===== src/rtl/par_pkg.sv =====
// Shared types for the UART parity generator/checker: parity modes, RX FSM
// states and the parity-bit function used by both the TX and RX paths.
package par_pkg;

  typedef enum logic [1:0] {
    PAR_EVEN  = 2'b00,
    PAR_ODD   = 2'b01,
    PAR_MARK  = 2'b10,
    PAR_SPACE = 2'b11
  } par_typ_e;

  typedef enum logic [1:0] {
    ST_IDLE     = 2'b00,
    ST_ACCUM    = 2'b01,
    ST_WAIT_PAR = 2'b10
  } rx_state_e;

  typedef struct packed {
    logic     en;
    par_typ_e typ;
  } par_mode_t;

  // dpar is the XOR reduction of the data bits.
  function automatic logic par_calc(input logic dpar, input par_typ_e typ);
    case (typ)
      PAR_EVEN: return dpar;
      PAR_ODD:  return ~dpar;
      PAR_MARK: return 1'b1;
      default:  return 1'b0;
    endcase
  endfunction

endpackage


===== src/rtl/par_chk_fsm.sv =====
// RX parity checker: accumulates parity over the serial data bits of one
// frame and compares it with the received parity bit.
module par_chk_fsm
  import par_pkg::*;
#(
  parameter int unsigned DATA_WIDTH = 8
) (
  input  logic      CLK,
  input  logic      RST,
  input  logic      rx_start,
  input  logic      rx_bit,
  input  logic      rx_bit_vld,
  input  logic      rx_par_vld,
  input  par_mode_t mode,
  output logic      par_err,
  output logic      frm_err,
  output logic      par_err_set
);

  localparam int unsigned CW = $clog2(DATA_WIDTH + 1);
  localparam logic [CW-1:0] LAST_IDX = CW'(DATA_WIDTH - 1);

  rx_state_e     state, state_nxt;
  logic          acc, acc_nxt;
  logic [CW-1:0] bit_cnt, bit_cnt_nxt;
  par_mode_t     rx_mode, rx_mode_nxt;
  logic          par_err_nxt, frm_err_nxt;

  always_comb begin
    state_nxt   = state;
    acc_nxt     = acc;
    bit_cnt_nxt = bit_cnt;
    rx_mode_nxt = rx_mode;
    par_err_nxt = 1'b0;
    frm_err_nxt = 1'b0;
    if (rx_start) begin
      state_nxt   = ST_ACCUM;
      acc_nxt     = 1'b0;
      bit_cnt_nxt = '0;
      rx_mode_nxt = mode;
    end else begin
      case (state)
        ST_ACCUM: begin
          // A parity strobe here means the frame ended before DATA_WIDTH bits.
          if (rx_par_vld) begin
            frm_err_nxt = 1'b1;
            state_nxt   = ST_IDLE;
          end else if (rx_bit_vld) begin
            acc_nxt     = acc ^ rx_bit;
            bit_cnt_nxt = bit_cnt + CW'(1);
            if (bit_cnt == LAST_IDX)
              state_nxt = rx_mode.en ? ST_WAIT_PAR : ST_IDLE;
          end
        end
        ST_WAIT_PAR: begin
          if (rx_par_vld) begin
            par_err_nxt = (rx_bit != par_calc(acc, rx_mode.typ));
            state_nxt   = ST_IDLE;
          end
        end
        default: ;
      endcase
    end
  end

  always_ff @(posedge CLK or negedge RST) begin
    if (!RST) begin
      state   <= ST_IDLE;
      acc     <= 1'b0;
      bit_cnt <= '0;
      rx_mode <= '0;
      par_err <= 1'b0;
      frm_err <= 1'b0;
    end else begin
      state   <= state_nxt;
      acc     <= acc_nxt;
      bit_cnt <= bit_cnt_nxt;
      rx_mode <= rx_mode_nxt;
      par_err <= par_err_nxt;
      frm_err <= frm_err_nxt;
    end
  end

  assign par_err_set = par_err_nxt;

endmodule


===== config.mk =====
export PLATFORM = ihp-sg13g2
export DESIGN_NAME = par_chk_fsm
export DESIGN_NICKNAME = d
export VERILOG_FILES = /design/src/rtl/par_pkg.sv /design/src/rtl/par_chk_fsm.sv
export SDC_FILE = /design/constraint.sdc
export NUM_CORES = 1
export LEC_CHECK = 0
export BUFFER_PORTS_ARGS = -buffer_cell sg13g2_buf_2
export CAP_MARGIN = 20
export CORE_AREA = 18 18 81 84
export CTS_CLUSTER_SIZE = 6
export DETAILED_ROUTE_END_ITERATION = 12
export DIE_AREA = 0 0 99 102
export MAX_ROUTING_LAYER = Metal4
export PLACE_DENSITY_LB_ADDON = 0.08
export SLEW_MARGIN = 5
export SYNTH_ARGS = -nofsm -noshare
export SYNTH_HDL_FRONTEND = slang
export SYNTH_SLANG_ARGS = --single-unit
export TNS_END_PERCENT = 50

===== constraint.sdc =====
create_clock -name CLK -period 1 [get_ports CLK]
set_input_delay 0.2 -clock CLK [delete_from_list [all_inputs] [get_ports CLK]]
set_output_delay 0.2 -clock CLK [all_outputs]
set_load 0.05 [all_outputs]

===== ihp-sg13g2_excerpts/config.mk =====
# Excerpt of ihp-sg13g2/config.mk
# The design's config.mk overrides what is set with ?=.
export DONT_USE_CELLS += \
sg13g2_lgcp_1 \
sg13g2_sighold \
sg13g2_slgcp_1 \
sg13g2_dfrbp_2
export IO_PLACER_V ?= Metal2
export IO_PLACER_H ?= Metal3
export CORE_MARGIN ?= 17.5
export PLACE_DENSITY ?= 0.65
export MIN_ROUTING_LAYER    ?= Metal2
export MAX_ROUTING_LAYER    ?= Metal5

===== ihp-sg13g2_excerpts/tech.lef =====
# Excerpt of ihp-sg13g2/lef/sg13g2_tech.lef
LAYER Metal2
  TYPE ROUTING ;
  DIRECTION VERTICAL ;
  PITCH 0.48 ;
  WIDTH 0.20 ;
END Metal2
LAYER Metal3
  TYPE ROUTING ;
  DIRECTION HORIZONTAL ;
  PITCH 0.42 ;
  WIDTH 0.20 ;
END Metal3
LAYER Metal4
  TYPE ROUTING ;
  DIRECTION VERTICAL ;
  PITCH 0.48 ;
  WIDTH 0.20 ;
END Metal4
LAYER Metal5
  TYPE ROUTING ;
  DIRECTION HORIZONTAL ;
  PITCH 0.42 ;
  WIDTH 0.20 ;
END Metal5
# Excerpt of ihp-sg13g2/lef/sg13g2_stdcell.lef
SITE CoreSite
  CLASS CORE ;
  SIZE 0.48 BY 3.78 ;
END CoreSite

===== ihp-sg13g2_excerpts/setRC.tcl =====
# Excerpt of ihp-sg13g2/setRC.tcl
# Resistance in kohm and capacitance in pF, per um of wire. Final timing uses extracted values instead.
set_layer_rc -layer Metal2 -resistance 2.53519E-03 -capacitance 1.69121E-04
set_layer_rc -layer Metal3 -resistance 1.54329E-03 -capacitance 1.82832E-04
set_layer_rc -layer Metal4 -resistance 6.31424E-04 -capacitance 1.66454E-04
set_layer_rc -layer Metal5 -resistance 6.84051E-04 -capacitance 8.57431E-05
set_wire_rc -signal -resistance 2.07259E-03 -capacitance 1.73072E-04
set_wire_rc -clock -resistance 2.48603E-03 -capacitance 1.44812E-04

===== ihp-sg13g2_excerpts/cells.lib =====
/* Parts of the Liberty data used for synthesis and timing (excerpt, values as in the source). It
   holds, for a selection of cell families, the type with the most total area after synthesis of run
   1. Some cells of the worst setup path after layout of run 1 are included. Delay tables are given
   for some arcs of that path. Of an arc's conditions, only those that set its delay on the path are
   kept. Everything else is left out. */
/* ihp-sg13g2/lib/sg13g2_stdcell_typ_1p20V_25C.lib */
library (sg13g2_stdcell_typ_1p20V_25C) {
  delay_model : table_lookup;
  capacitive_load_unit (1,pf);
  leakage_power_unit : "1pW";
  time_unit : "1ns";
  voltage_unit : "1V";
  input_threshold_pct_fall : 50;
  input_threshold_pct_rise : 50;
  nom_temperature : 25;
  nom_voltage : 1.2;
  output_threshold_pct_fall : 50;
  output_threshold_pct_rise : 50;
  slew_lower_threshold_pct_fall : 20;
  slew_lower_threshold_pct_rise : 20;
  slew_upper_threshold_pct_fall : 80;
  slew_upper_threshold_pct_rise : 80;
  operating_conditions (sg13g2_stdcell_typ_1p20V_25C) {
    process : 1;
    temperature : 25;
    voltage : 1.2;
  }
  lu_table_template (TIMING_DELAY_7x7ds1) {
    variable_1 : input_net_transition;
    variable_2 : total_output_net_capacitance;
  }
  cell (sg13g2_dfrbpq_1) {
    area : 48.9888;
    cell_leakage_power : 510.516;
    pin (Q) {
      direction : "output";
      function : "IQ";
      max_capacitance : 0.3;
    }
    pin (CLK) {
      direction : "input";
      capacitance : 0.00276968;
    }
    pin (D) {
      direction : "input";
      capacitance : 0.00141962;
    }
    pin (RESET_B) {
      direction : "input";
      capacitance : 0.00508666;
    }
    ff (IQ,IQN) {
      clear : "RESET_B'";
      clocked_on : "CLK";
      next_state : "D";
    }
  }
  cell (sg13g2_dfrbpq_2) {
    area : 50.8032;
    pin (Q) {
      direction : "output";
      function : "IQ";
      max_capacitance : 0.6;
      timing () {
        related_pin : "CLK";
        timing_sense : non_unate;
        timing_type : rising_edge;
        cell_fall (TIMING_DELAY_7x7ds1) {
          index_1 ("0.0186, 0.0966, 0.174, 0.3294, 0.6408, 1.263, 2.5074");
          index_2 ("0.001, 0.0468, 0.078, 0.1296, 0.216, 0.36, 0.6");
          values ( \
            "0.166796, 0.229169, 0.264228, 0.321604, 0.417295, 0.576601, 0.841756", \
            "0.204373, 0.266674, 0.301771, 0.359087, 0.454836, 0.614001, 0.879566", \
            "0.229688, 0.291984, 0.327085, 0.384473, 0.480137, 0.639458, 0.904642", \
            "0.266348, 0.328652, 0.363775, 0.42114, 0.516847, 0.676008, 0.941281", \
            "0.317347, 0.379652, 0.414753, 0.472102, 0.567793, 0.727, 0.992259", \
            "0.386113, 0.448498, 0.483598, 0.540978, 0.636648, 0.795895, 1.06114", \
            "0.47277, 0.535037, 0.570129, 0.627507, 0.723248, 0.882508, 1.14765" \
          );
        }
      }
    }
    pin (CLK) {
      direction : "input";
      capacitance : 0.00277906;
    }
    pin (D) {
      direction : "input";
      capacitance : 0.00142328;
    }
    pin (RESET_B) {
      direction : "input";
      capacitance : 0.00513072;
    }
    ff (IQ,IQN) {
      clear : "RESET_B'";
      clocked_on : "CLK";
      next_state : "D";
    }
  }
  cell (sg13g2_mux2_1) {
    area : 18.144;
    cell_leakage_power : 246.339;
    pin (X) {
      direction : "output";
      function : "(!S*A0)+(S*A1)";
      max_capacitance : 0.3;
    }
    pin (A0) {
      direction : "input";
      capacitance : 0.00278055;
    }
    pin (A1) {
      direction : "input";
      capacitance : 0.00288461;
    }
    pin (S) {
      direction : "input";
      capacitance : 0.00505031;
    }
  }
  cell (sg13g2_nand2b_2) {
    area : 14.5152;
    cell_leakage_power : 207.93;
    pin (Y) {
      direction : "output";
      function : "!(!A_N*B)";
      max_capacitance : 0.6;
    }
    pin (A_N) {
      direction : "input";
      capacitance : 0.00219968;
    }
    pin (B) {
      direction : "input";
      capacitance : 0.00561566;
    }
  }
  cell (sg13g2_nor2_1) {
    area : 7.2576;
    cell_leakage_power : 82.9235;
    pin (Y) {
      direction : "output";
      function : "!(A+B)";
      max_capacitance : 0.3;
    }
    pin (A) {
      direction : "input";
      capacitance : 0.00304068;
    }
    pin (B) {
      direction : "input";
      capacitance : 0.00291906;
    }
  }
  cell (sg13g2_xnor2_1) {
    area : 14.5152;
    pin (Y) {
      direction : "output";
      function : "!(A^B)";
      max_capacitance : 0.3;
      timing () {
        related_pin : "B";
        timing_sense : positive_unate;
        timing_type : combinational;
        when : "A";
        cell_fall (TIMING_DELAY_7x7ds1) {
          index_1 ("0.0186, 0.0966, 0.174, 0.3294, 0.6408, 1.263, 2.5074");
          index_2 ("0.001, 0.0234, 0.039, 0.0648, 0.108, 0.18, 0.3");
          values ( \
            "0.0719399, 0.16319, 0.226812, 0.332832, 0.510714, 0.807499, 1.30246", \
            "0.103958, 0.197621, 0.261463, 0.36738, 0.544958, 0.841922, 1.3369", \
            "0.124748, 0.219568, 0.283388, 0.389361, 0.566959, 0.863857, 1.35867", \
            "0.154555, 0.252014, 0.315671, 0.421833, 0.598694, 0.895938, 1.39053", \
            "0.19492, 0.296388, 0.360298, 0.466335, 0.643191, 0.939194, 1.43381", \
            "0.244924, 0.354675, 0.419307, 0.524735, 0.701758, 0.997893, 1.49123", \
            "0.304219, 0.432399, 0.497355, 0.60497, 0.782212, 1.07803, 1.5721" \
          );
        }
      }
    }
    pin (A) {
      direction : "input";
      capacitance : 0.00562179;
    }
    pin (B) {
      direction : "input";
      capacitance : 0.00508831;
    }
  }
}

## Word-level counts from Yosys, hierarchy flattened

Cells that the tools add are included.

- $add $sub $neg: 1
- $mul: 0
- Div/mod/pow operators: 0
- Order comparisons: 0
- Equality and inequality tests: 10
- Shift operators: 0
- Multiplexer cells: 25
- Bitwise operators: 2
- Reduce and logical (&&, ||, !) cells: 6

Operators with widths:

| cell | count |
|---|---|
| $mux 4 | 4 |
| $mux 1 | 13 |
| $mux 2 | 6 |
| $ne 4x4->1 const B | 2 |
| $add 4x1->4 const B | 1 |
| $eq 2x1->1 const B | 2 |
| $eq 2x2->1 const B | 2 |
| $eq 4x3->1 const B | 1 |
| $pmux 2 s2 | 1 |
| $reduce_and 4->1 | 1 |
| $reduce_bool 2->1 | 2 |
| $ne 3x3->1 const B | 1 |
| $pmux 1 s3 | 1 |
| $reduce_and 3->1 | 1 |
| $reduce_bool 3->1 | 1 |
| $logic_not 2->1 | 1 |
| $ne 2x2->1 const B | 1 |
| $ne 1x1->1 | 1 |
| $not 1->1 | 1 |
| $xor 1x1->1 | 1 |

- Register bits after elaboration: 12
- Latch bits: 0
- RAM bits: 0
- Bits in read-only memories: 0
- Bits of input ports: 9
- Output and inout port bits: 3
- Logic and storage cells: 51
- Memories kept: 0

## Longest topological paths before layout

Gate-level depths: netlist of run 1.

- Word-level depth: 9
- Mapped depth: 3
- Depth with buffers taken out: 3

## Least setup slack after synthesis of run 1

Ideal clock, no wire load.

- Path kind: input to register
- Start point: in rx_bit
- End point: reg par_err
- Setup time: 0.338 ns
- Data arrival time: 1.055 ns
- Required time: 0.662 ns
- Setup slack: -0.394 ns
- Cell stages on the path: 3
- Buffers on the path: 0
- Cell sequence: xnor2_1 -> xnor2_1 -> nor4_1

- Longest elaborated chain between the ends: 4

Ends and longest elaborated chain:

| what | RTL line | text |
|---|---|---|
| from (decl) | par_chk_fsm.sv:11 | `input logic rx_bit,` |
| $ne 1x1->1 | par_chk_fsm.sv:57 | `par_err_nxt = (rx_bit != par_calc(acc, rx_mode.typ));` |
| $mux 1 | par_chk_fsm.sv:56 | `if (rx_par_vld) begin` |
| $mux 1 | par_chk_fsm.sv:42 | `case (state)` |
| $mux 1 | par_chk_fsm.sv:36 | `if (rx_start) begin` |
| via par_err_set | par_chk_fsm.sv:17 | `output logic par_err_set` |
| to (signal assigned) | par_chk_fsm.sv:79 | `par_err <= par_err_nxt;` |
| to (decl) | par_chk_fsm.sv:15 | `output logic par_err,` |

The timed path passes the listed nets, and every way through them passes these cells.
A chain may end at the register's enable or synchronous reset.

## Worst setup path in the final report of run 1

- Start point: reg rx_mode[0] (netlist bit)
- End point: out par_err_set

- Longest elaborated chain between the ends: 9
- Elaborated cells between the ends (all ways): 11

Ends and longest elaborated chain:

| what | RTL line | text |
|---|---|---|
| from (decl) | par_chk_fsm.sv:26 | `par_mode_t rx_mode, rx_mode_nxt;` |
| from (signal assigned) | par_chk_fsm.sv:78 | `rx_mode <= rx_mode_nxt;` |
| $eq 2x2->1, or another cell as far along | par_pkg.sv:25 | `case (typ)` |
| $pmux 1 s3 (*) | par_pkg.sv:25 |  |
| $mux 1 (*) | par_chk_fsm.sv:56 |  |
| $mux 1 (*) | par_chk_fsm.sv:42 |  |
| $mux 1 (*) | par_chk_fsm.sv:36 |  |
| $ne 1x1->1 (*) | par_chk_fsm.sv:57 |  |
| $mux 1 (*) | par_chk_fsm.sv:56 |  |
| $mux 1 (*) | par_chk_fsm.sv:42 |  |
| $mux 1 (*) | par_chk_fsm.sv:36 |  |
| to (decl) | par_chk_fsm.sv:17 |  |

Mark *: on every way between the ends. The rest lies on a longest branch, timed or not. The select of a mux whose other input is x is not followed.

## Cells and area after synthesis of run 1, for the excerpt's cell types

Instances and area:

| cell type | count | area of all instances (µm²) |
|---|---|---|
| dfrbpq_1 | 12 | 587.9 |
| mux2_1 | 6 | 108.9 |
| nor2_1 | 7 | 50.8 |
| nand2b_2 | 2 | 29.0 |
| xnor2_1 | 2 | 29.0 |
| other types (12) | 30 | 279.4 |
| all cells | 59 | 1085.0 |

## Slew, load and delay along the final worst setup path of run 1

Loads are pin plus wire capacitance. Wire resistance can move a delay away from a plain table lookup.

- Path kind: register to output
- Launch clock arrival: 0.1688 ns

Arcs:

| cell type | pins | edges | input wire delay (ns) | input slew (ns) | fanout | load (pF) | cell delay (ns) |
|---|---|---|---|---|---|---|---|
| dfrbpq_2 | CLK->Q | rise->fall | 0.0000 | 0.0669 | 2 | 0.0098 | 0.2020 |
| xnor2_1 | B->Y | fall->fall | 0.0001 | 0.0288 | 1 | 0.0070 | 0.1008 |
| xnor2_1 | A->Y | fall->fall | 0.0001 | 0.0601 | 1 | 0.0082 | 0.1211 |
| nor4_2 | D->Y | fall->rise | 0.0001 | 0.0697 | 2 | 0.0130 | 0.1508 |
| buf_8 | A->X | rise->rise | 0.0002 | 0.1666 | 1 | 0.0528 | 0.1367 |

- Data arrival time: 0.8813 ns
- Required time: 0.8000 ns
- Setup slack: -0.0813 ns

==> results of run 1 <==
==> worst reg2reg max path: stages (launching register included) <==
cell and delay (ns):
sg13g2_dfrbpq_1 0.20, sg13g2_nand2b_2 0.19, sg13g2_nor4_2 0.17, sg13g2_mux2_1 0.18
==> area by class of cell <==
cell class,instances,area [um2],area share
timing repair buffer,16,152,0.120
inverter,5,27.2,0.0214
sequential,12,590,0.464
clock buffer,3,27.2,0.0214
multi-input combinational,41,474,0.373
==> worst paths after layout <==
path,start,end,slack (ns),cells after the start
worst max-delay path,rx_mode[0],par_err_set,-0.08,4
worst min-delay path,mode[1],rx_mode[1],0.21,2
worst max register to register,state[1],bit_cnt[3],0.15,3
worst min register to register,rx_mode[1],rx_mode[1],0.33,1
max in group asynchronous,RST,bit_cnt[1],0.57,2
min in group asynchronous,RST,rx_mode[2],0.23,1
==> per-layer routing <==
metal / GRT usage / vias to the layer above / share of wire
Metal2: 0.0752 / 170 / 0.60
Metal4: 0 / 0 / 0.0056
Metal3: 0.0435 / 4 / 0.40
Metal5: - / - / 0
Metal1: - / 244 / -
==> report_power, final <==
group | total, mW | internal [mW] | switching, mW
logic | 0.0795 | 0.0377 | 0.0418
registers | 0.671 | 0.664 | 0.00695
clock network | 0.159 | 0.0602 | 0.0987
==> placed cells by master (no fill, tap or decap), drive strengths merged <==
master,synthesis,layout
a21o,2,2
a21oi,2,2
buf,1,19
dfrbpq,12,12
inv,5,5
mux2,6,6
nand2,1,1
nand2b,5,5
nor2,7,7
nor2b,5,5
nor3,5,5
nor4,3,3
o21ai,2,2
or3,1,1
xnor2,2,2
==> flip-flops by register name (all words and copies together) (netlist names) <==
register and count:
state 2, bit_cnt 4, rx_mode 3, par_err 1
acc 1, frm_err 1
==> what timing repair did <==
action,4_1_cts,5_1_grt
resized for setup,2,1
setup buffers,0,0
setup endpoints to repair,1,1
==> cell families after synthesis <==
group                     Yosys count  share of synthesized area
and+or+nand+nor                    27                      0.242
DFF                                12                      0.542
AOI/OAI and AO/OA                   6                     0.0569
muxes                               6                      0.100
buffers and inverters               6                     0.0318
xor gates and xnor gates            2                     0.0268
==> per-stage QoR <==
| step | util | TNS, ns | worst slack, ns |
|---|---|---|---|
| finish | 0.317 | -0.0813 | -0.0813 |
| global route | 0.317 | -0.180 | -0.180 |
| CTS | 0.316 | -0.0985 | -0.0985 |
| detailed placement | 0.306 | 0 | 0.00965 |
| global placement | 0.306 | 0 | 0.0195 |
| floorplan | - | -0.0346 | -0.0346 |
==> results.sh, run 1 <==
export IMPL_status="complete, but fails checks"
export IMPL_violations="setup timing"
export IMPL_worst_endpoint_required_ns=0.80
export IMPL_floorplan_core_area_um2=4010
export IMPL_timing_critical_path_max_delay_family="XOR/XNOR gates"
export IMPL_critical_path_startpoint_type="flip-flop"
export IMPL_ctsHtreeMaxLevel=1
export IMPL_max_slew_margin=0.934
export IMPL_globalRoute_totalOverflow=0
export IMPL_groute_usage_overall=0.0399
export IMPL_routed_via_count=418
export IMPL_tritoncts="done"
export IMPL_wire_per_inst_um=23.0
export IMPL_route_detailed_vias_per_inst=5.43
export IMPL_path_cells="xnor2_1 > xnor2_1 > nor4_2 > buf_8"
export IMPL_grt_first_pass_wirelength_um=3060
export IMPL_timing_max_transition_violations_final=0
export IMPL_dpl_instance_area_um2=1230
export IMPL_post_synth_num_cell_types=17
export IMPL_tapCellCount=0
export IMPL_antenna_left=0
export IMPL_setup_viol=1
export IMPL_timing_critical_path_slowest_cell_delay_ns=0.20
export IMPL_layout_worst_path_cycle_share=1.08
export IMPL_flow_area_growth_from_synthesis_pct=17.1
export IMPL_initial_drc_count=11
export IMPL_power_density_nw_per_um2=716
export IMPL_synth_cells_most_frequent="sg13g2_dfrbpq_1, sg13g2_nor2_1, sg13g2_mux2_1"
export IMPL_detail_route_drc_violations=0
export IMPL_critical_path_class="flip-flop to output pin"
export IMPL_post_synth_main_area_contributors="sg13g2_dfrbpq_1, sg13g2_mux2_1, sg13g2_nor2_1, sg13g2_nor2b_1, sg13g2_nor3_1"
export IMPL_drtPass1Iterations=3
export IMPL_synth_area_per_cell_um2=18.4
export IMPL_latest_clock_arrival_within_the_worst_skew_pair_ns=0.17
export IMPL_grt_antenna_before_repair=0
export IMPL_hold_slack_final_ns=0.213
export IMPL_totalWireLength_um=1770
export IMPL_ios=12
export IMPL_starting_density=0.271
export IMPL_grt_setup_unrepaired="yes"
export IMPL_gp_congestion=0.533
export IMPL_core_rowCount=17
export IMPL_power_static_leakage_nw=174
export IMPL_filler_cell_count=275
export IMPL_dp_hpwl_um=1370
export IMPL_metal4_length_um=10
export IMPL_synth_seq_cells=12
export IMPL_clock_skew_final_ns=0.000984
export IMPL_grt_max_degree=9
export IMPL_wl_metal3_um=701
export IMPL_cts_root_buffer_cell="sg13g2_buf_2"
export IMPL_synth_top_area_frac=0.542
export IMPL_hold_viol_final=0
export IMPL_finish_cell_count_without_fillers=77
export IMPL_place_detailed_instances=74
export IMPL_hold_class="input port to flip-flop"
export IMPL_synthDominantAreaCellType="sg13g2_dfrbpq_1"
export IMPL_netlist_instances=59
export IMPL_mappedNetlistArea_um2=1090
export IMPL_synth_warnings=1
export IMPL_die_x_um=99
export IMPL_synth_top_flop_cell="sg13g2_dfrbpq_1"
export IMPL_synth_fp_nets=68
export IMPL_cp_end_kind="output pin"
export IMPL_num_antenna_cells=0
export IMPL_synth_most_common_cell="sg13g2_dfrbpq_1"
export IMPL_hold_buffers=0
export IMPL_finish_net_count=88
export IMPL_worst_setup_hold_path_clk_slew_ns=0.07
export IMPL_share_of_layout_cells_above_drive_strength_1=0.273
export IMPL_irDropWorstVdd_mv=3.00
export IMPL_total_die_area_um2=10100
export IMPL_clockBufferDepth=2
export IMPL_path_buf_inv=1
export IMPL_critPathMostFrequentCell="sg13g2_xnor2_1"
export IMPL_die_outline_height_um=102
export IMPL_cp_arrival_ns=0.88
export IMPL_path_max_fanout=2
export IMPL_worst_pin_slew_ns=0.167
export IMPL_detail_route_wirelength_metal2_um=1060
export IMPL_slowest_stage="sg13g2_dfrbpq_2"
export IMPL_layout_min_cycle_time_ns=1.08
export IMPL_clock_sinks=12
export IMPL_design_area_um2=1270
export IMPL_fmax_mhz=925
export IMPL_maximum_capacitance_violations=0
export IMPL_cts_made_buffers=3
export IMPL_placement_io_buffers=11
export IMPL_postLayoutSetupSlackWorst_ns=-0.0813
export IMPL_grt_pass1_vias=501
export IMPL_ys_seq_area_frac=0.542
export IMPL_drv_fanout=0
export IMPL_total_power_mw=0.909
No activity file was read; power rests on OpenSTA's default activity.
==> run 2, diff against run 1 <==
--- a/config.mk
+++ b/config.mk
@@ -8,6 +8,7 @@
 export BUFFER_PORTS_ARGS = -buffer_cell sg13g2_buf_2
 export CAP_MARGIN = 20
 export CORE_AREA = 18 18 81 84
+export CTS_CLUSTER_DIAMETER = 40
 export CTS_CLUSTER_SIZE = 6
 export DETAILED_ROUTE_END_ITERATION = 12
 export DIE_AREA = 0 0 99 102
==> constraint.sdc (replaced) <==
create_clock -name CLK -period 1.16 [get_ports CLK]
set_input_delay 0.232 -clock CLK [delete_from_list [all_inputs] [get_ports CLK]]
set_output_delay 0.232 -clock CLK [all_outputs]
set_load 0.05 [all_outputs]
==> results.sh, run 2 (synthesized netlist as in run 1, its figures left out) <==
export IMPL_gp_congestion=0.533
export IMPL_crit_reg2reg_capture="bit_cnt[3]"
export IMPL_mostFrequentLayoutCell="sg13g2_buf_2"
export IMPL_grt_first_pass_wirelength_um=3000
export IMPL_fmax_mhz=907
export IMPL_hold_class="input port to flip-flop"
export IMPL_cts_setup_buffers=0
export IMPL_total_die_area_um2=10100
export IMPL_worst_pin_slew_ns=0.164
export IMPL_path_max_fanout=2
export IMPL_cp_arrival_ns=0.87
export IMPL_grt_pass1_vias=478
export IMPL_status="finished clean"
export IMPL_drtPass1Iterations=4
export IMPL_finish_net_count=86
export IMPL_detail_route_drc_violations=0
export IMPL_largest_registers="bit_cnt x4, rx_mode x3, state x2"
export IMPL_registers_top_by_ff_count="bit_cnt"
export IMPL_layout_min_cycle_time_ns=1.10
export IMPL_maximum_capacitance_violations=0
export IMPL_initial_drc_count=11
export IMPL_route_detailed_vias_per_inst=5.56
export IMPL_layout_worst_path_cycle_share=0.950
export IMPL_filler_cell_count=278
export IMPL_grt_max_degree=9
export IMPL_total_power_mw=0.780
export IMPL_starting_density=0.271
export IMPL_hold_path_cell_count=2
export IMPL_num_antenna_cells=0
export IMPL_drv_fanout=0
export IMPL_register_area_um2=590
export IMPL_clockBufferDepth=2
export IMPL_critical_path_startpoint_type="flip-flop"
export IMPL_tritoncts="done"
export IMPL_tapCellCount=0
export IMPL_grt_antenna_before_repair=0
export IMPL_dp_hpwl_um=1370
export IMPL_hold_start="mode[2]"
export IMPL_ios=12
export IMPL_share_of_layout_cells_above_drive_strength_1=0.280
export IMPL_wire_per_inst_um=23.6
export IMPL_worst_slack_after_detailed_placement_ns=0.0989
export IMPL_die_x_um=99
export IMPL_max_slew_margin=0.935
export IMPL_totalWireLength_um=1770
export IMPL_placement_io_buffers=11
export IMPL_floorplan_core_area_um2=4010
export IMPL_worst_setup_hold_path_clk_slew_ns=0.07
export IMPL_clock_sinks=12
export IMPL_grt_setup_unrepaired="yes"
export IMPL_core_rowCount=17
export IMPL_layout_cells_most_common_list="sg13g2_buf_2, sg13g2_dfrbpq_1, sg13g2_nor2_1"
export IMPL_ctsHtreeMaxLevel=1
export IMPL_cts_repair_resized=0
export IMPL_timing_max_transition_violations_final=0
export IMPL_area_of_the_multi_input_gates_um2=474
export IMPL_latest_clock_arrival_within_the_worst_skew_pair_ns=0.17
export IMPL_flip_flop_count_of_the_largest_register_after_layout=4
export IMPL_core_occupancy_in_the_finished_layout=0.313
export IMPL_cts_root_buffer_cell="sg13g2_buf_2"
export IMPL_critical_path_class="flip-flop to output pin"
export IMPL_worst_r2r_cell_count=3
export IMPL_cp_end_kind="output pin"
export IMPL_die_outline_height_um=102
export IMPL_cts_made_buffers=3
export IMPL_clock_skew_final_ns=0.00368
export IMPL_power_static_leakage_nw=175
export IMPL_setup_viol=0
export IMPL_antenna_left=0
export IMPL_routed_via_count=417
export IMPL_groute_usage_overall=0.0384
export IMPL_worst_r2r_startpoint="state[0]"
export IMPL_postLayoutSetupSlackWorst_ns=0.0578
export IMPL_hold_viol_final=0
export IMPL_worst_endpoint_required_ns=0.93
export IMPL_hold_buffers=0
export IMPL_irDropWorstVdd_mv=2.85
export IMPL_whs_endpoint="rx_mode[2]"
export IMPL_power_density_nw_per_um2=621
export IMPL_globalRoute_totalOverflow=0
export IMPL_r2r_slack_ns=0.29
export IMPL_flow_area_growth_from_synthesis_pct=15.7
[run 2: report_power, final]
group          total [mW]  switching (mW)  internal (mW)
sequential          0.579         0.00718          0.572
clock               0.135          0.0832         0.0519
combinational      0.0652          0.0340         0.0313
[run 2: stage by stage]
step	hold slack (ns)	setup TNS, ns	std cells	area (um2)
2_1_floorplan	0.299	0	59	1100
3_3_place_gp	0.315	0	72	1210
3_5_place_dp	0.316	0	72	1210
4_1_cts	0.243	0	75	1240
5_1_grt	0.228	-0.0425	75	1260
6_report	0.253	0	75	1260
[run 2: metal layers]
| metal | global-route usage | part of all wire | wire length [um] | vias up |
|---|---|---|---|---|
| Metal5 | - | 0 | 0 | - |
| Metal4 | 0 | 0 | 0 | 0 |
| Metal3 | 0.0431 | 0.40 | 715 | 0 |
| Metal2 | 0.0710 | 0.60 | 1050 | 177 |
| Metal1 | - | - | - | 240 |
[run 2: area by class of cell]
cell class | count | area share
clock buffers | 3 | 0.0217
inverters | 5 | 0.0217
multi-input cells | 41 | 0.377
repair buffers | 14 | 0.110
flip-flops and latches | 12 | 0.470
[run 2: worst max path at each step]
stage,slack (ns),depth (start not counted),end,startpoint
2_1_floorplan,0.09,3,par_err,rx_bit
6_report,0.06,4,par_err_set,rx_mode[0]
3_5_place_dp,0.1,5,par_err_set,rx_bit
3_3_place_gp,0.11,5,par_err_set,rx_bit
4_1_cts,0.01,4,par_err_set,rx_mode[0]
5_1_grt,-0.04,4,par_err_set,rx_mode[0]
[run 2: worst max-delay path, stage by stage (launching register included)]
cell and delay (ns):
sg13g2_dfrbpq_2 0.20, sg13g2_xnor2_1 0.10, sg13g2_xnor2_1 0.12, sg13g2_nor4_2 0.15
sg13g2_buf_8 0.14
